**src/rtl/game_pkg.sv**
```systemverilog
// Shared state codes, decision encoding and state classification helpers for
// the Game adventure FSM and its automated player.
package game_pkg;

    localparam logic [4:0] ST_HUB        = 5'd1;
    localparam logic [4:0] ST_BEDROOM    = 5'd2;
    localparam logic [4:0] ST_BATH       = 5'd3;
    localparam logic [4:0] ST_KITCHEN    = 5'd4;
    localparam logic [4:0] ST_OUTSIDE    = 5'd5;
    localparam logic [4:0] ST_CAMPUS     = 5'd6;
    localparam logic [4:0] ST_NAP        = 5'd7;
    localparam logic [4:0] ST_MASK       = 5'd8;
    localparam logic [4:0] ST_WIN        = 5'd9;
    localparam logic [4:0] ST_LOSE_SICK  = 5'd10;
    localparam logic [4:0] ST_SOCIAL     = 5'd11;
    localparam logic [4:0] ST_STUDY      = 5'd12;
    localparam logic [4:0] ST_LOSE_PARTY = 5'd13;
    localparam logic [4:0] ST_FRIENDS    = 5'd14;
    localparam logic [4:0] ST_HALLWAY    = 5'd15;
    localparam logic [4:0] ST_LIBRARY    = 5'd16;
    localparam logic [4:0] ST_LECTURE    = 5'd17;
    localparam logic [4:0] ST_VIDEOS     = 5'd18;
    localparam logic [4:0] ST_CAFE       = 5'd19;
    localparam logic [4:0] ST_WANDER     = 5'd20;
    localparam logic [4:0] ST_IDLE       = 5'd21;

    typedef enum logic [1:0] {
        DEC_A = 2'd0,
        DEC_B = 2'd1,
        DEC_C = 2'd2,
        DEC_D = 2'd3
    } decision_t;

    // One flag per motivation source; each pays out only on its first visit.
    typedef struct packed {
        logic bath;
        logic kitchen;
        logic outside;
        logic nap;
        logic friends;
        logic lecture;
        logic videos;
    } used_t;

    function automatic logic is_menu(input logic [4:0] state);
        case (state)
            ST_HUB, ST_BEDROOM, ST_CAMPUS, ST_SOCIAL, ST_STUDY: return 1'b1;
            default:                                            return 1'b0;
        endcase
    endfunction

    function automatic used_t source_bit(input logic [4:0] state);
        used_t s;
        s = '0;
        case (state)
            ST_BATH:     s.bath    = 1'b1;
            ST_KITCHEN:  s.kitchen = 1'b1;
            ST_OUTSIDE:  s.outside = 1'b1;
            ST_NAP:      s.nap     = 1'b1;
            ST_FRIENDS:  s.friends = 1'b1;
            ST_LECTURE:  s.lecture = 1'b1;
            ST_VIDEOS:   s.videos  = 1'b1;
            default:     s         = '0;
        endcase
        return s;
    endfunction

    function automatic logic is_source(input logic [4:0] state);
        return source_bit(state) != '0;
    endfunction

endpackage

```
**src/rtl/game_policy.sv**
```systemverilog
// Fixed-priority move selection: gather motivation first, then steer toward
// homework; purely combinational from the current state and consumed sources.
module game_policy
    import game_pkg::*;
(
    input  logic [4:0] state,
    input  logic [6:0] used,
    input  logic       has_mask,
    input  logic       m,
    output logic [1:0] Decision,
    output logic       decision_valid
);

    used_t     u;
    decision_t dec;

    assign u = used_t'(used);

    // NOTE: every output gets a default before the case so no path can infer a latch.
    always_comb begin
        dec            = DEC_A;
        decision_valid = is_menu(state);
        case (state)
            ST_HUB: begin
                if (m)                          dec = DEC_A;
                else if (!u.bath)               dec = DEC_B;
                else if (!u.kitchen)            dec = DEC_C;
                else if (has_mask && !u.outside) dec = DEC_D;
                else                            dec = DEC_A;
            end
            ST_BEDROOM: begin
                if (!has_mask)   dec = DEC_C;
                else if (m)      dec = DEC_A;
                else if (!u.nap) dec = DEC_B;
                else             dec = DEC_A;
            end
            ST_CAMPUS: begin
                if (m)                           dec = DEC_A;
                else if (!u.friends)             dec = DEC_B;
                else if (!u.lecture || !u.videos) dec = DEC_C;
                else                             dec = DEC_D;
            end
            // Choice A here leads straight to a loss, so it is never offered.
            ST_SOCIAL: begin
                dec = u.friends ? DEC_D : DEC_B;
            end
            ST_STUDY: begin
                if (!u.lecture)     dec = DEC_A;
                else if (!u.videos) dec = DEC_B;
                else                dec = DEC_D;
            end
            default: dec = DEC_A;
        endcase
    end

    assign Decision = dec;

endmodule

```
**src/rtl/game_autoplayer.sv**
```systemverilog
// Automated player for Game: tracks consumed motivation sources, counts moves,
// detects win/loss/timeout and drives a zero-latency Decision every cycle.
module game_autoplayer
    import game_pkg::*;
#(
    parameter int MOTIV_NEED = 5,
    parameter int MAX_MOVES  = 31
) (
    input  logic       clk,
    input  logic       reset,
    input  logic [4:0] state,
    output logic [1:0] Decision,
    output logic       decision_valid,
    output logic [2:0] motivation,
    output logic [4:0] move_count,
    output logic       done,
    output logic       success,
    output logic       timeout
);

    localparam logic [2:0] NEED_Q  = 3'(MOTIV_NEED);
    localparam logic [5:0] LIMIT_Q = 6'(MAX_MOVES);

    logic [4:0] state_q;
    used_t      used;
    logic       has_mask;

    logic       entry;
    used_t      src;
    logic       fresh_source;
    logic       enter_win;
    logic       enter_lose;
    logic [5:0] count_next;
    logic       m;
    logic [1:0] pol_decision;
    logic       pol_valid;

    // state_q resets to 0, an invalid code, so the first real state is an entry.
    assign entry        = (state != state_q) && !done;
    assign src          = source_bit(state);
    assign fresh_source = entry && is_source(state) && ((src & ~used) != '0);
    assign enter_win    = entry && (state == ST_WIN);
    assign enter_lose   = entry && ((state == ST_LOSE_SICK) || (state == ST_LOSE_PARTY));
    assign count_next   = {1'b0, move_count} + 6'd1;
    assign m            = (motivation >= NEED_Q);

    // NOTE: all state below is updated with non-blocking assignments so every
    // register samples the same pre-edge values.
    always_ff @(posedge clk) begin
        if (reset) begin
            state_q    <= '0;
            used       <= '0;
            has_mask   <= 1'b0;
            motivation <= '0;
            move_count <= '0;
            done       <= 1'b0;
            success    <= 1'b0;
            timeout    <= 1'b0;
        end else begin
            state_q <= state;

            if (entry) begin
                used <= used | src;
                if (state == ST_MASK)
                    has_mask <= 1'b1;
            end

            if (fresh_source && (motivation != 3'd7))
                motivation <= motivation + 3'd1;

            if (!done) begin
                if ({1'b0, move_count} != LIMIT_Q)
                    move_count <= count_next[4:0];

                // A terminal entry outranks a timeout landing on the same edge.
                if (enter_win) begin
                    done    <= 1'b1;
                    success <= 1'b1;
                end else if (enter_lose) begin
                    done    <= 1'b1;
                end else if (count_next == LIMIT_Q) begin
                    done    <= 1'b1;
                    timeout <= 1'b1;
                end
            end
        end
    end

    game_policy u_policy (
        .state          (state),
        .used           (used),
        .has_mask       (has_mask),
        .m              (m),
        .Decision       (pol_decision),
        .decision_valid (pol_valid)
    );

    assign Decision       = done ? 2'd0 : pol_decision;
    assign decision_valid = pol_valid && !done;

endmodule
```
**config.mk**
```make
export PLATFORM = ihp-sg13g2
export DESIGN_NAME = game_autoplayer
export DESIGN_NICKNAME = d
export VERILOG_FILES = /design/src/rtl/game_pkg.sv /design/src/rtl/game_policy.sv /design/src/rtl/game_autoplayer.sv
export SDC_FILE = /design/constraint.sdc
export NUM_CORES = 1
export LEC_CHECK = 0
export ABC_AREA = 1
export BUFFER_PORTS_ARGS = -buffer_cell sg13g2_buf_2
export CAP_MARGIN = 40
export CORE_MARGIN = 17
export CORE_UTILIZATION = 57
export DETAILED_ROUTE_END_ITERATION = 6
export GPL_TIMING_DRIVEN = 0
export PLACE_DENSITY = 0.81
export RECOVER_POWER = 100
export SLEW_MARGIN = 30
export SYNTH_ARGS = -nofsm -noshare
export SYNTH_HDL_FRONTEND = slang
export SYNTH_SLANG_ARGS = --single-unit
```
**constraint.sdc**
```tcl
create_clock -name clk -period 2.19 [get_ports clk]
set_input_delay 0.1095 -clock clk [delete_from_list [all_inputs] [get_ports clk]]
set_output_delay 0.1095 -clock clk [all_outputs]
set_load 0.02 [all_outputs]
```
**Yosys cells after proc, flatten, opt, wreduce, memory -nomap -nowiden**

Index checks and enable logic that the tools add are counted.

- Register bits after elaboration: 24
- Bits of input ports: 7

- $add $sub $neg: 2
- Magnitude comparators: 1
- Equality and inequality tests: 20
- Mux-type cells: 27
- Bitwise logic cells: 6
- Reduce and logical (&&, ||, !) cells: 21

Operators by type and width:

| kind | number |
|---|---|
| 5-bit by 4-bit equality test with 1-bit output (second input constant) | 7 |
| 2-bit 2-to-1 mux | 12 |
| 5-bit by 3-bit equality test with 1-bit output (second input constant) | 4 |
| 1-bit 2-to-1 mux | 14 |
| 7-bit nonzero test | 2 |
| 5-bit by 2-bit equality test with 1-bit output (second input constant) | 2 |
| 5-bit equality test (second input constant) | 2 |
| 2-bit one-hot mux with 5 select lines | 1 |
| 1-bit logical AND | 8 |
| 7-bit AND | 1 |
| 7-bit inverter | 1 |
| 7-bit OR | 1 |
| 5-bit by 1-bit adder with 6-bit output (second input constant) | 1 |
| 6-bit by 5-bit equality test with 1-bit output (second input constant) | 1 |
| 2-bit AND reduction | 3 |
| 5-bit by 1-bit equality test with 1-bit output (second input constant) | 1 |
| 5-bit != test | 1 |
| 5-bit != test (second input constant) | 1 |
| 5-bit OR reduction | 1 |
| 1-bit zero test | 4 |
| 4-bit AND reduction | 1 |
| 3-bit by 1-bit adder with 3-bit output (second input constant) | 1 |
| 3-bit greater-or-equal comparator (second input constant) | 1 |
| 3-bit != test (second input constant) | 1 |
| 2 further kinds | 5 |

**Longest topological paths before layout**

Gate-level depths: netlist of run 1.

- Depth after elaboration: 8
- Gate-level depth with buffers: 10
- Depth with buffers taken out: 10

**Cells and area by module**

A second synthesis of run 1 with hierarchy kept.

- Cells, all modules: 202
- Area total of the unflattened synthesis: 2678.0 um^2

By module, submodules not included:

| module | times used | cells each | area an instance (um^2) | sequential area each (um^2) |
|---|---|---|---|---|
| game_autoplayer | 1 | 155 | 2284.3 | 1175.7 |
| game_policy | 1 | 47 | 393.7 | 0.0 |

**Least setup slack after synthesis of run 1**

OpenSTA, ideal clock, no wires.

- Path type: flip-flop to flip-flop
- Start: register move_count[0]
- End: register move_count[3]
- Setup time: 0.124 ns
- Arrival: 0.781 ns
- Setup slack: 1.286 ns
- Cell stages (with the launch flop): 8
- Path buffers: 0
- Clock period less this slack: 0.904 ns
- Path through: dfrbpq_1 > inv_1 > nor2_1 > and2_1 > nand2_1 > nor2_1 > xnor2_1 > nor2_1

- Cells in the longest elaborated chain, start to end: 2
- Elaborated cells between the ends (all ways): 3
- Those cells by class: 1 x add/sub; 1 x eq/ne; 1 x reduce/logical

RTL lines:

| what | line | RTL |
|---|---|---|
| start, declared | game_autoplayer.sv:15 | `output logic [4:0] move_count,` |
| start signal, assigned | game_autoplayer.sv:73 | `move_count <= count_next[4:0];` |
| parallel branches: the longest is 2 deep, another holds 5-bit by 1-bit adder with 6-bit output | n/a |  |

Parallel ways; which one is timed is not known.
A chain may end at the register's enable or synchronous reset.

**Worst setup path after layout of run 1**

- Start: register state_q[0]
- End: register motivation[1]

- Cells in the longest elaborated chain, start to end: 5

RTL lines:

| what | line | RTL |
|---|---|---|
| start, declared | game_autoplayer.sv:24 | `logic [4:0] state_q;` |
| start signal, assigned | game_autoplayer.sv:60 | `state_q <= state;` |
| 5-bit != test | game_autoplayer.sv:39 | `assign entry = (state != state_q) && !done;` |
| 1-bit logical AND | game_autoplayer.sv:39 |  |
| 1-bit logical AND (2 in a row) | game_autoplayer.sv:41 | `assign fresh_source = entry && is_source(state) && ((src & ~used) != '0);` |
| 1-bit logical AND | game_autoplayer.sv:68 | `if (fresh_source && (motivation != 3'd7))` |
| end signal, assigned | game_autoplayer.sv:69 | `motivation <= motivation + 3'd1;` |
| end, declared | game_autoplayer.sv:14 | `output logic [2:0] motivation,` |

No other way between the ends.

==> results of run 1 <==
==> final cells by class <==
| cell class | instances | area, µm² | share of cell area [%] |
|---|---|---|---|
| flip-flops and latches | 24 | 1180 | 40.4 |
| inverters | 33 | 194 | 6.67 |
| multi-input cells | 125 | 1110 | 38.2 |
| clock buffers | 5 | 45.4 | 1.56 |
| tie cells | 24 | 174 | 5.99 |
| repair buffers | 23 | 176 | 6.05 |
| plain buffers | 3 | 30.8 | 1.06 |
==> worst max-delay path, stage by stage (launching register included) <==
cell and delay (ns):
dfrbpq_1 0.18, inv_1 0.05, nand2_1 0.05, nand2_1 0.05
nor2_1 0.03, nor2b_1 0.09, nor2b_1 0.14, dlygate4sd3_1 0.45
buf_1 0.17, nand3_1 0.12, a21oi_1 0.10
==> state kept, by name, indices dropped and copies added (netlist names) <==
name,cells
timeout,1
motivation,3
used,7
done,1
state_q,5
has_mask,1
success,1
move_count,5
==> placed cells by master (no fill, tap or decap) <==
master / instances
nor2_1: 26
nor2_2: 3
nor2b_1: 3
buf_2: 10
nor3_1: 6
inv_2: 2
nand2b_1: 1
and2_1: 2
a21oi_1: 25
nand3_1: 21
buf_1: 20
xnor2_1: 3
nand2_2: 1
inv_1: 29
or2_1: 1
tiehi: 24
nor3_2: 4
dlygate4sd3_1: 1
dfrbpq_1: 24
xor2_1: 1
a221oi_1: 1
nor4_1: 1
nand2_1: 22
inv_4: 2
o21ai_1: 4
==> cell families (layout without fill, tap and decap cells) <==
kind of cell / count (synthesis) / in the layout / share of synthesized area, %
and+or+nand+nor: 91 / 91 / 30.9
buffers and inverters: 36 / 64 / 9.16
AOI/OAI and AO/OA: 30 / 30 / 11.0
DFF: 24 / 24 / 46.4
xor gates and xnor gates: 4 / 4 / 2.29
other: 1 / 24 / 0.286
==> where the power goes <==
| group | switching [µW] | total [µW] | internal, µW |
|---|---|---|---|
| clock network | 85.0 | 131 | 45.7 |
| logic | 55.7 | 82.9 | 27.2 |
| registers | 8.19 | 616 | 607 |
| total | 149 | 829 | 680 |
==> metrics by stage <==
step                      area, µm²  hold WS, ns  std cells  setup WS, ns  total power (µW)
after global placement         2880        0.257        229          1.10               708
after global routing           2910       0.0728        237         0.520               862
after CTS                      2950       0.0482        237          1.00               838
final                          2910       0.0780        237         0.633               829
after detailed placement       2900        0.263        232          1.01               713
after floorplan                2700        0.168        209          1.29               681
==> worst min-delay path by stage <==
stage	start	end	slack (ns)	depth (start not counted)
floorplan	reset	motivation[0]	0.17	1
global placement	reset	motivation[0]	0.26	2
detailed placement	reset	motivation[0]	0.26	2
CTS	reset	motivation[0]	0.05	2
global route	reset	motivation[0]	0.07	2
finish	reset	motivation[0]	0.08	2
==> metal layers <==
layer	up-vias	share of wire [%]	global-route usage (%)
Metal3	35	39	9.72
Metal1	690	-	-
Metal2	576	57	20.0
Metal5	-	0	0
Metal4	0	4.0	0.498
==> impl_metrics.json, run 1 <==
{
  "status": "completed",
  "synth_cells": 186,
  "io_pins": 21,
  "rrSetupSlack_ns": 0.63,
  "finalCritPeriodShare_pct": 71.1,
  "coreArea_um2": 4260,
  "r2r-start": "state_q[0]",
  "first_iter_violations": 103,
  "relSlewSlack_pct": 92.8,
  "n_fill_cell": 238,
  "clock-root-buffer": "buf_2",
  "cap_violations": 0,
  "end_kind": "flip-flop",
  "cp-endpoint": "motivation[1]",
  "min_period_ns": 1.56,
  "wl_mm": 4.50,
  "tritoncts": "built",
  "ir_drop_mv": 1.87,
  "vias": 1301,
  "die-area_um2": 10100,
  "netlist.area_leader.share_pct": 46.4,
  "fp-row-count": 17,
  "finalSetupViolCount": 0,
  "yosys_warnings": 1,
  "rsz0062_at_grt": "false",
  "cts_buffers": 5,
  "tightest_slew_ns": 0.180,
  "grt_pass1_wl_mm": 7.75,
  "die_h_um": 101,
  "clock_path_buffers": 2,
  "synth_common_cells": "inv_1 (29), nor2_1 (26), a21oi_1 (25)",
  "via_per_inst": 5.49,
  "yosysTopAreaCell": "dfrbpq_1",
  "cts.sinks": 24,
  "wl_metal2_mm": 2.55,
  "hold_buffers": 0,
  "start_util_pct": 59.5,
  "synth-seq-area-share_pct": 46.4,
  "grt-ovfl-total": 0,
  "critPathMaxFanout": 8,
  "post-dp-hpwl_mm": 3.72,
  "yosysMostFrequentCell": "inv_1",
  "r2r_end": "motivation[1]",
  "ant_nets": 0,
  "area_growth_pct": 14.7,
  "first_pass_iters": 4,
  "hold_violations": 0,
  "drv_fanout": 0,
  "cts_max_level": 2,
  "die_w_um": 101,
  "yosys-top-cells-area": "dfrbpq_1 (46%), a21oi_1 (8.9%), nand3_1 (7.5%)",
  "powerDensity_nw_per_um2": 285,
  "tns_ns": 0,
  "drive_gt1_share_pct": 9.28,
  "place.port_buffers": 20,
  "diodes": 0,
  "wl_metal4_um": 182,
  "clock_latency_ns": 0.20,
  "worstPathRequired_ns": 2.26,
  "gp_congestion": 0.470,
  "crit_type": "reg -> reg",
  "worstRegToRegCells": 10,
  "synth.distinct_cells": 25,
  "antenna_found_initial": 0,
  "wl_metal3_mm": 1.78,
  "fmax_ghz": 0.642,
  "ys.flop_type": "dfrbpq_1",
  "avgRoutedWirePerCell_um": 19.0,
  "post-route-util_pct": 68.3,
  "cts_setup_buffers": 0,
  "grt_pass1_vias": 1335,
  "worst_ep_arrival_time_ns": 1.63,
  "clk_pin_slew_ns": 0.07,
  "clock_skew_ns": 0.00520,
  "p_leak_uw": 0.0904,
  "syn_area_um2": 2530,
  "tapCellCount": 0,
  "syn_avg_cell_area_um2": 13.6,
  "slew_viol_final": 0,
  "grt_max_degree": 9,
  "drcViolationCount": 0,
  "nets": 246,
  "cts_resized": 0,
  "hp-class": "in -> reg",
  "start_kind": "flip-flop",
  "globalRouteTotalUtil_pct": 7.21,
  "critPathLaunch": "state_q[0]",
  "synth-seq-cells": 24
}
Power figures use the tool's default switching activity.
==> run 2: changes to the inputs <==
Clock period 2.19 ns to 1.48 ns, I/O delays scaled along.
==> run 2 against run 1 <==
  * Cell count is the same
  * Die area is the same
  * Hold slack lost 0.037 ns
  * Clock power grew 48%
  * Critical path depth is the same
  * Sequential power grew 48%
  * Via count grew 0.15%
  * Maximum frequency grew 22%
  * Largest cell class unchanged
  * Largest power group unchanged
==> impl_metrics.json, run 2 (synthesis results as in run 1) <==
{
  "final_cell_mix": "inv_1 (29), nor2_1 (26), a21oi_1 (25)",
  "clock_latency_ns": 0.20,
  "tritoncts": "built",
  "clock-root-buffer": "buf_2",
  "place.port_buffers": 20,
  "coreArea_um2": 4260,
  "ir_drop_mv": 2.77,
  "cts_setup_buffers": 0,
  "rrSetupSlack_ns": 0.20,
  "worst_ep_arrival_time_ns": 1.35,
  "p_leak_uw": 0.0902,
  "first_pass_iters": 4,
  "via_per_inst": 5.50,
  "tightest_slew_ns": 0.223,
  "worstPathRequired_ns": 1.55,
  "mostFrequentLayoutCell": "inv_1",
  "grt_pass1_vias": 1335,
  "clock_path_buffers": 2,
  "hold_violations": 0,
  "reg_top3": "used x7, move_count x5, state_q x5",
  "status": "completed",
  "crit_type": "reg -> reg",
  "drive_gt1_share_pct": 9.70,
  "antenna_found_initial": 0,
  "min_period_ns": 1.28,
  "r2r-start": "state_q[0]",
  "clock_skew_ns": 0.00522,
  "ant_nets": 0,
  "grt_pass1_wl_mm": 7.75,
  "rsz0062_at_grt": "false",
  "start_kind": "flip-flop",
  "cts.sinks": 24,
  "tns_ns": 0,
  "dpl.cell_count": 232,
  "fp-row-count": 17,
  "hp-class": "in -> reg",
  "cts_buffers": 5,
  "cap_violations": 0,
  "drv_fanout": 0,
  "nets": 246,
  "gp_congestion": 0.470,
  "slew_viol_final": 0,
  "finalSetupViolCount": 0,
  "fmax_ghz": 0.784,
  "cts_max_level": 2,
  "area_growth_pct": 15.0,
  "stdcell_count": 237,
  "wl_mm": 4.52,
  "cp-endpoint": "motivation[1]",
  "die_w_um": 101,
  "clk_pin_slew_ns": 0.07,
  "post-dp-hpwl_mm": 3.72,
  "drcViolationCount": 0,
  "avgRoutedWirePerCell_um": 19.1,
  "die_h_um": 101,
  "wl_metal3_mm": 1.78,
  "tapCellCount": 0,
  "top_register": "used",
  "largest_register_ff_count": 7,
  "critPathMaxFanout": 8,
  "hold_slack_ns": 0.0409,
  "critPathLaunch": "state_q[0]",
  "power_uw": 1230,
  "finalCritPeriodShare_pct": 86.2,
  "end_kind": "flip-flop",
  "die-area_um2": 10100,
  "n_fill_cell": 237,
  "diodes": 0,
  "wl_metal4_um": 181,
  "relSlewSlack_pct": 91.1,
  "grt_max_degree": 9,
  "grt-ovfl-total": 0,
  "globalRouteTotalUtil_pct": 7.21,
  "start_util_pct": 59.5,
  "cts_resized": 0,
  "vias": 1303,
  "powerDensity_nw_per_um2": 422,
  "worstRegToRegCells": 10,
  "wl_metal2_mm": 2.56,
  "hold_buffers": 0,
  "first_iter_violations": 104,
  "dr.max_layer_used": "Metal4",
  "io_pins": 21,
  "r2r_end": "motivation[1]"
}
==> run 2: worst max-delay path, stage by stage (launching register included) <==
cell and delay (ns):
dfrbpq_1 0.18, inv_1 0.05, nand2_1 0.05, nand2_1 0.05, nor2_1 0.03, nor2b_1 0.09, nor2b_1 0.19, buf_8 0.13
buf_1 0.16, nand3_1 0.12, a21oi_1 0.09
==> run 2: final cells by class <==
cell class,count,area [µm²],share of cell area [%]
Tie cell,24,174,5.97
Clock buffer,5,45.4,1.56
Buffer,3,38.1,1.31
Inverter,33,194,6.66
Sequential cell,24,1180,40.3
Multi-Input combinational cell,125,1110,38.1
Timing Repair Buffer,23,176,6.04
==> run 2: how the worst min path moves through the flow <==
| stage | from | to | slack, ns | cells after the start |
|---|---|---|---|---|
| after floorplan | reset | motivation[0] | 0.13 | 1 |
| after global placement | reset | motivation[0] | 0.22 | 2 |
| after detailed placement | reset | motivation[0] | 0.23 | 2 |
| after CTS | reset | motivation[0] | 0.01 | 2 |
| after global routing | reset | motivation[0] | 0.04 | 2 |
| final | reset | motivation[0] | 0.04 | 2 |
==> run 2: per-stage QoR <==
step	util [%]	setup slack (ns)	area [µm²]
global route	68.5	0.113	2920
CTS	69.3	0.312	2950
floorplan	-	0.576	2700
finish	68.5	0.205	2920
global placement	67.7	0.465	2880
detailed placement	68.2	0.338	2900
==> run 2: power breakdown <==
part,switching [µW],internal (µW)
sequential,12.1,899
combinational,83.2,42.0
clock,126,67.6
==> run 2: routing by layer <==
layer	vias to the layer above	track usage (%)
Metal3	35	9.72
Metal5	-	0
Metal1	690	-
Metal2	578	20.0
Metal4	0	0.498
==> run 3: changes to the inputs <==
Settings changed: GPL_ROUTABILITY_DRIVEN set to 0, GPL_TIMING_DRIVEN 0 to unset, RECOVER_POWER 100 to unset.
==> run 3 against run 2 <==
  * Sequential share of layout area is 0.050 points lower
  * Total power shrank 0.10%
  * Global-route usage down 0.38 points
  * Combinational power hardly changed
  * Utilization grew 0.085 points
  * Cell count shrank 0.84%
  * Critical path depth fell by 4
  * Routed wire length down 2.2%
  * First-iteration DRC count grew 28%
  * Setup slack gained 0.14 ns
  * Maximum frequency up 13%
  * Clock skew grew 0.0037 ns
  * Critical path type is now reg -> out
  * Critical endpoint is now Decision[1]
==> impl_metrics.json, run 3 (synthesis results as in run 1) <==
{
  "status": "completed",
  "hp-class": "in -> reg",
  "post-dp-hpwl_mm": 3.66,
  "globalRouteTotalUtil_pct": 6.84,
  "cts_buffers": 5,
  "tightest_slew_ns": 0.190,
  "multiInputGateArea_um2": 1120,
  "cts_resized": 0,
  "vias": 1297,
  "drv_fanout": 0,
  "tritoncts": "built",
  "largest_register_ff_count": 7,
  "die_w_um": 101,
  "finalCritPeriodShare_pct": 76.4,
  "seq_area_um2": 1180,
  "r2r-start": "state_q[0]",
  "avgRoutedWirePerCell_um": 18.8,
  "finalSetupViolCount": 0,
  "n_fill_cell": 223,
  "grt_pass1_vias": 1294,
  "hold_slack_ns": 0.0372,
  "cp-endpoint": "Decision[1]",
  "rsz0062_at_grt": "false",
  "post-route-util_pct": 68.6,
  "cts_max_level": 2,
  "grt-busiest-layer": "Metal2",
  "use_metal3_pct": 9.16,
  "clock_skew_ns": 0.00887,
  "clock_latency_ns": 0.20,
  "hold_buffers": 0,
  "clk_pin_slew_ns": 0.07,
  "tns_ns": 0,
  "r2r_end": "used[5]",
  "io_pins": 21,
  "worstRegToRegCells": 9,
  "first_iter_violations": 133,
  "first_pass_iters": 4,
  "min_period_ns": 1.13,
  "cts.sinks": 24,
  "powerDensity_nw_per_um2": 421,
  "start_util_pct": 59.5,
  "slew_viol_final": 0,
  "coreArea_um2": 4260,
  "die_h_um": 101,
  "worst_ep_arrival_time_ns": 1.06,
  "fp-row-count": 17,
  "diodes": 0,
  "clock-root-buffer": "buf_2",
  "p_leak_uw": 0.0925,
  "reg_top3": "used x7, move_count x5, state_q x5",
  "drcViolationCount": 0,
  "top_register": "used",
  "tapCellCount": 0,
  "critPathLaunch": "motivation[0]",
  "wl_mm": 4.42,
  "ir_drop_mv": 3.32,
  "grt_pass1_wl_mm": 7.41,
  "end_kind": "output pin",
  "die-area_um2": 10100,
  "final_cell_mix": "inv_1 (29), nor2_1 (26), a21oi_1 (25), buf_2 (25)",
  "drive_gt1_share_pct": 16.6,
  "antenna_found_initial": 0,
  "grt_max_degree": 9,
  "fmax_ghz": 0.884,
  "nets": 244,
  "via_per_inst": 5.52,
  "use_metal4_pct": 0.149,
  "cts_setup_buffers": 0,
  "relSlewSlack_pct": 92.4,
  "critPathMaxFanout": 5,
  "start_kind": "flip-flop",
  "grt-ovfl-total": 0,
  "ant_nets": 0,
  "worstPathRequired_ns": 1.41,
  "crit_type": "reg -> out",
  "rrSetupSlack_ns": 0.37,
  "metal2_usage_pct": 19.4,
  "area_growth_pct": 15.2,
  "place.port_buffers": 20,
  "clock_path_buffers": 2,
  "hold_violations": 0,
  "cap_violations": 0,
  "mostFrequentLayoutCell": "inv_1"
}
[run 3: critical path, stage by stage, from the launching register on]
cell      delay (ns)
dfrbpq_1        0.23
nor2_1          0.07
nor2_1          0.12
nor3_1          0.09
a221oi_1        0.15
a21oi_1         0.09
buf_2           0.11
[run 3: area by class of cell]
| type | instances | share of cell area [%] |
|---|---|---|
| multi-input cells | 125 | 38.3 |
| clock buffers | 5 | 1.55 |
| tie cells | 24 | 5.97 |
| flip-flops and latches | 24 | 40.3 |
| repair buffers | 24 | 7.21 |
| inverters | 33 | 6.65 |
[run 3: report_power, final]
| group | switching, µW | internal, µW | total (µW) |
|---|---|---|---|
| combinational | 82.4 | 42.5 | 125 |
| clock | 125 | 67.7 | 193 |
| sequential | 12.0 | 899 | 911 |
[run 3: how the worst min path moves through the flow]
| stage | startpoint | to | slack, ns | cells after the start |
|---|---|---|---|---|
| after floorplan | reset | motivation[0] | 0.13 | 1 |
| after global placement | reset | timeout | 0.24 | 2 |
| after detailed placement | reset | success | 0.25 | 2 |
| after CTS | reset | success | 0.03 | 2 |
| after global routing | reset | success | 0.007 | 2 |
| final | reset | motivation[1] | 0.04 | 2 |
[run 3: routing by layer]
metal	wire, µm	vias up	share of wire (%)
Metal5	0	-	0
Metal4	215	0	4.9
Metal3	1700	43	38
Metal2	2510	561	57
Metal1	-	693	-
[run 3: metrics by stage]
stage	setup slack [ns]	instance area [µm²]	power, µW	cells
after floorplan	0.576	2700	1010	209
after global placement	0.459	2870	1050	230
after detailed placement	0.411	2870	1050	230
after CTS	0.338	2920	1240	235
after global routing	0.228	2920	1280	235
final	0.349	2920	1230	235
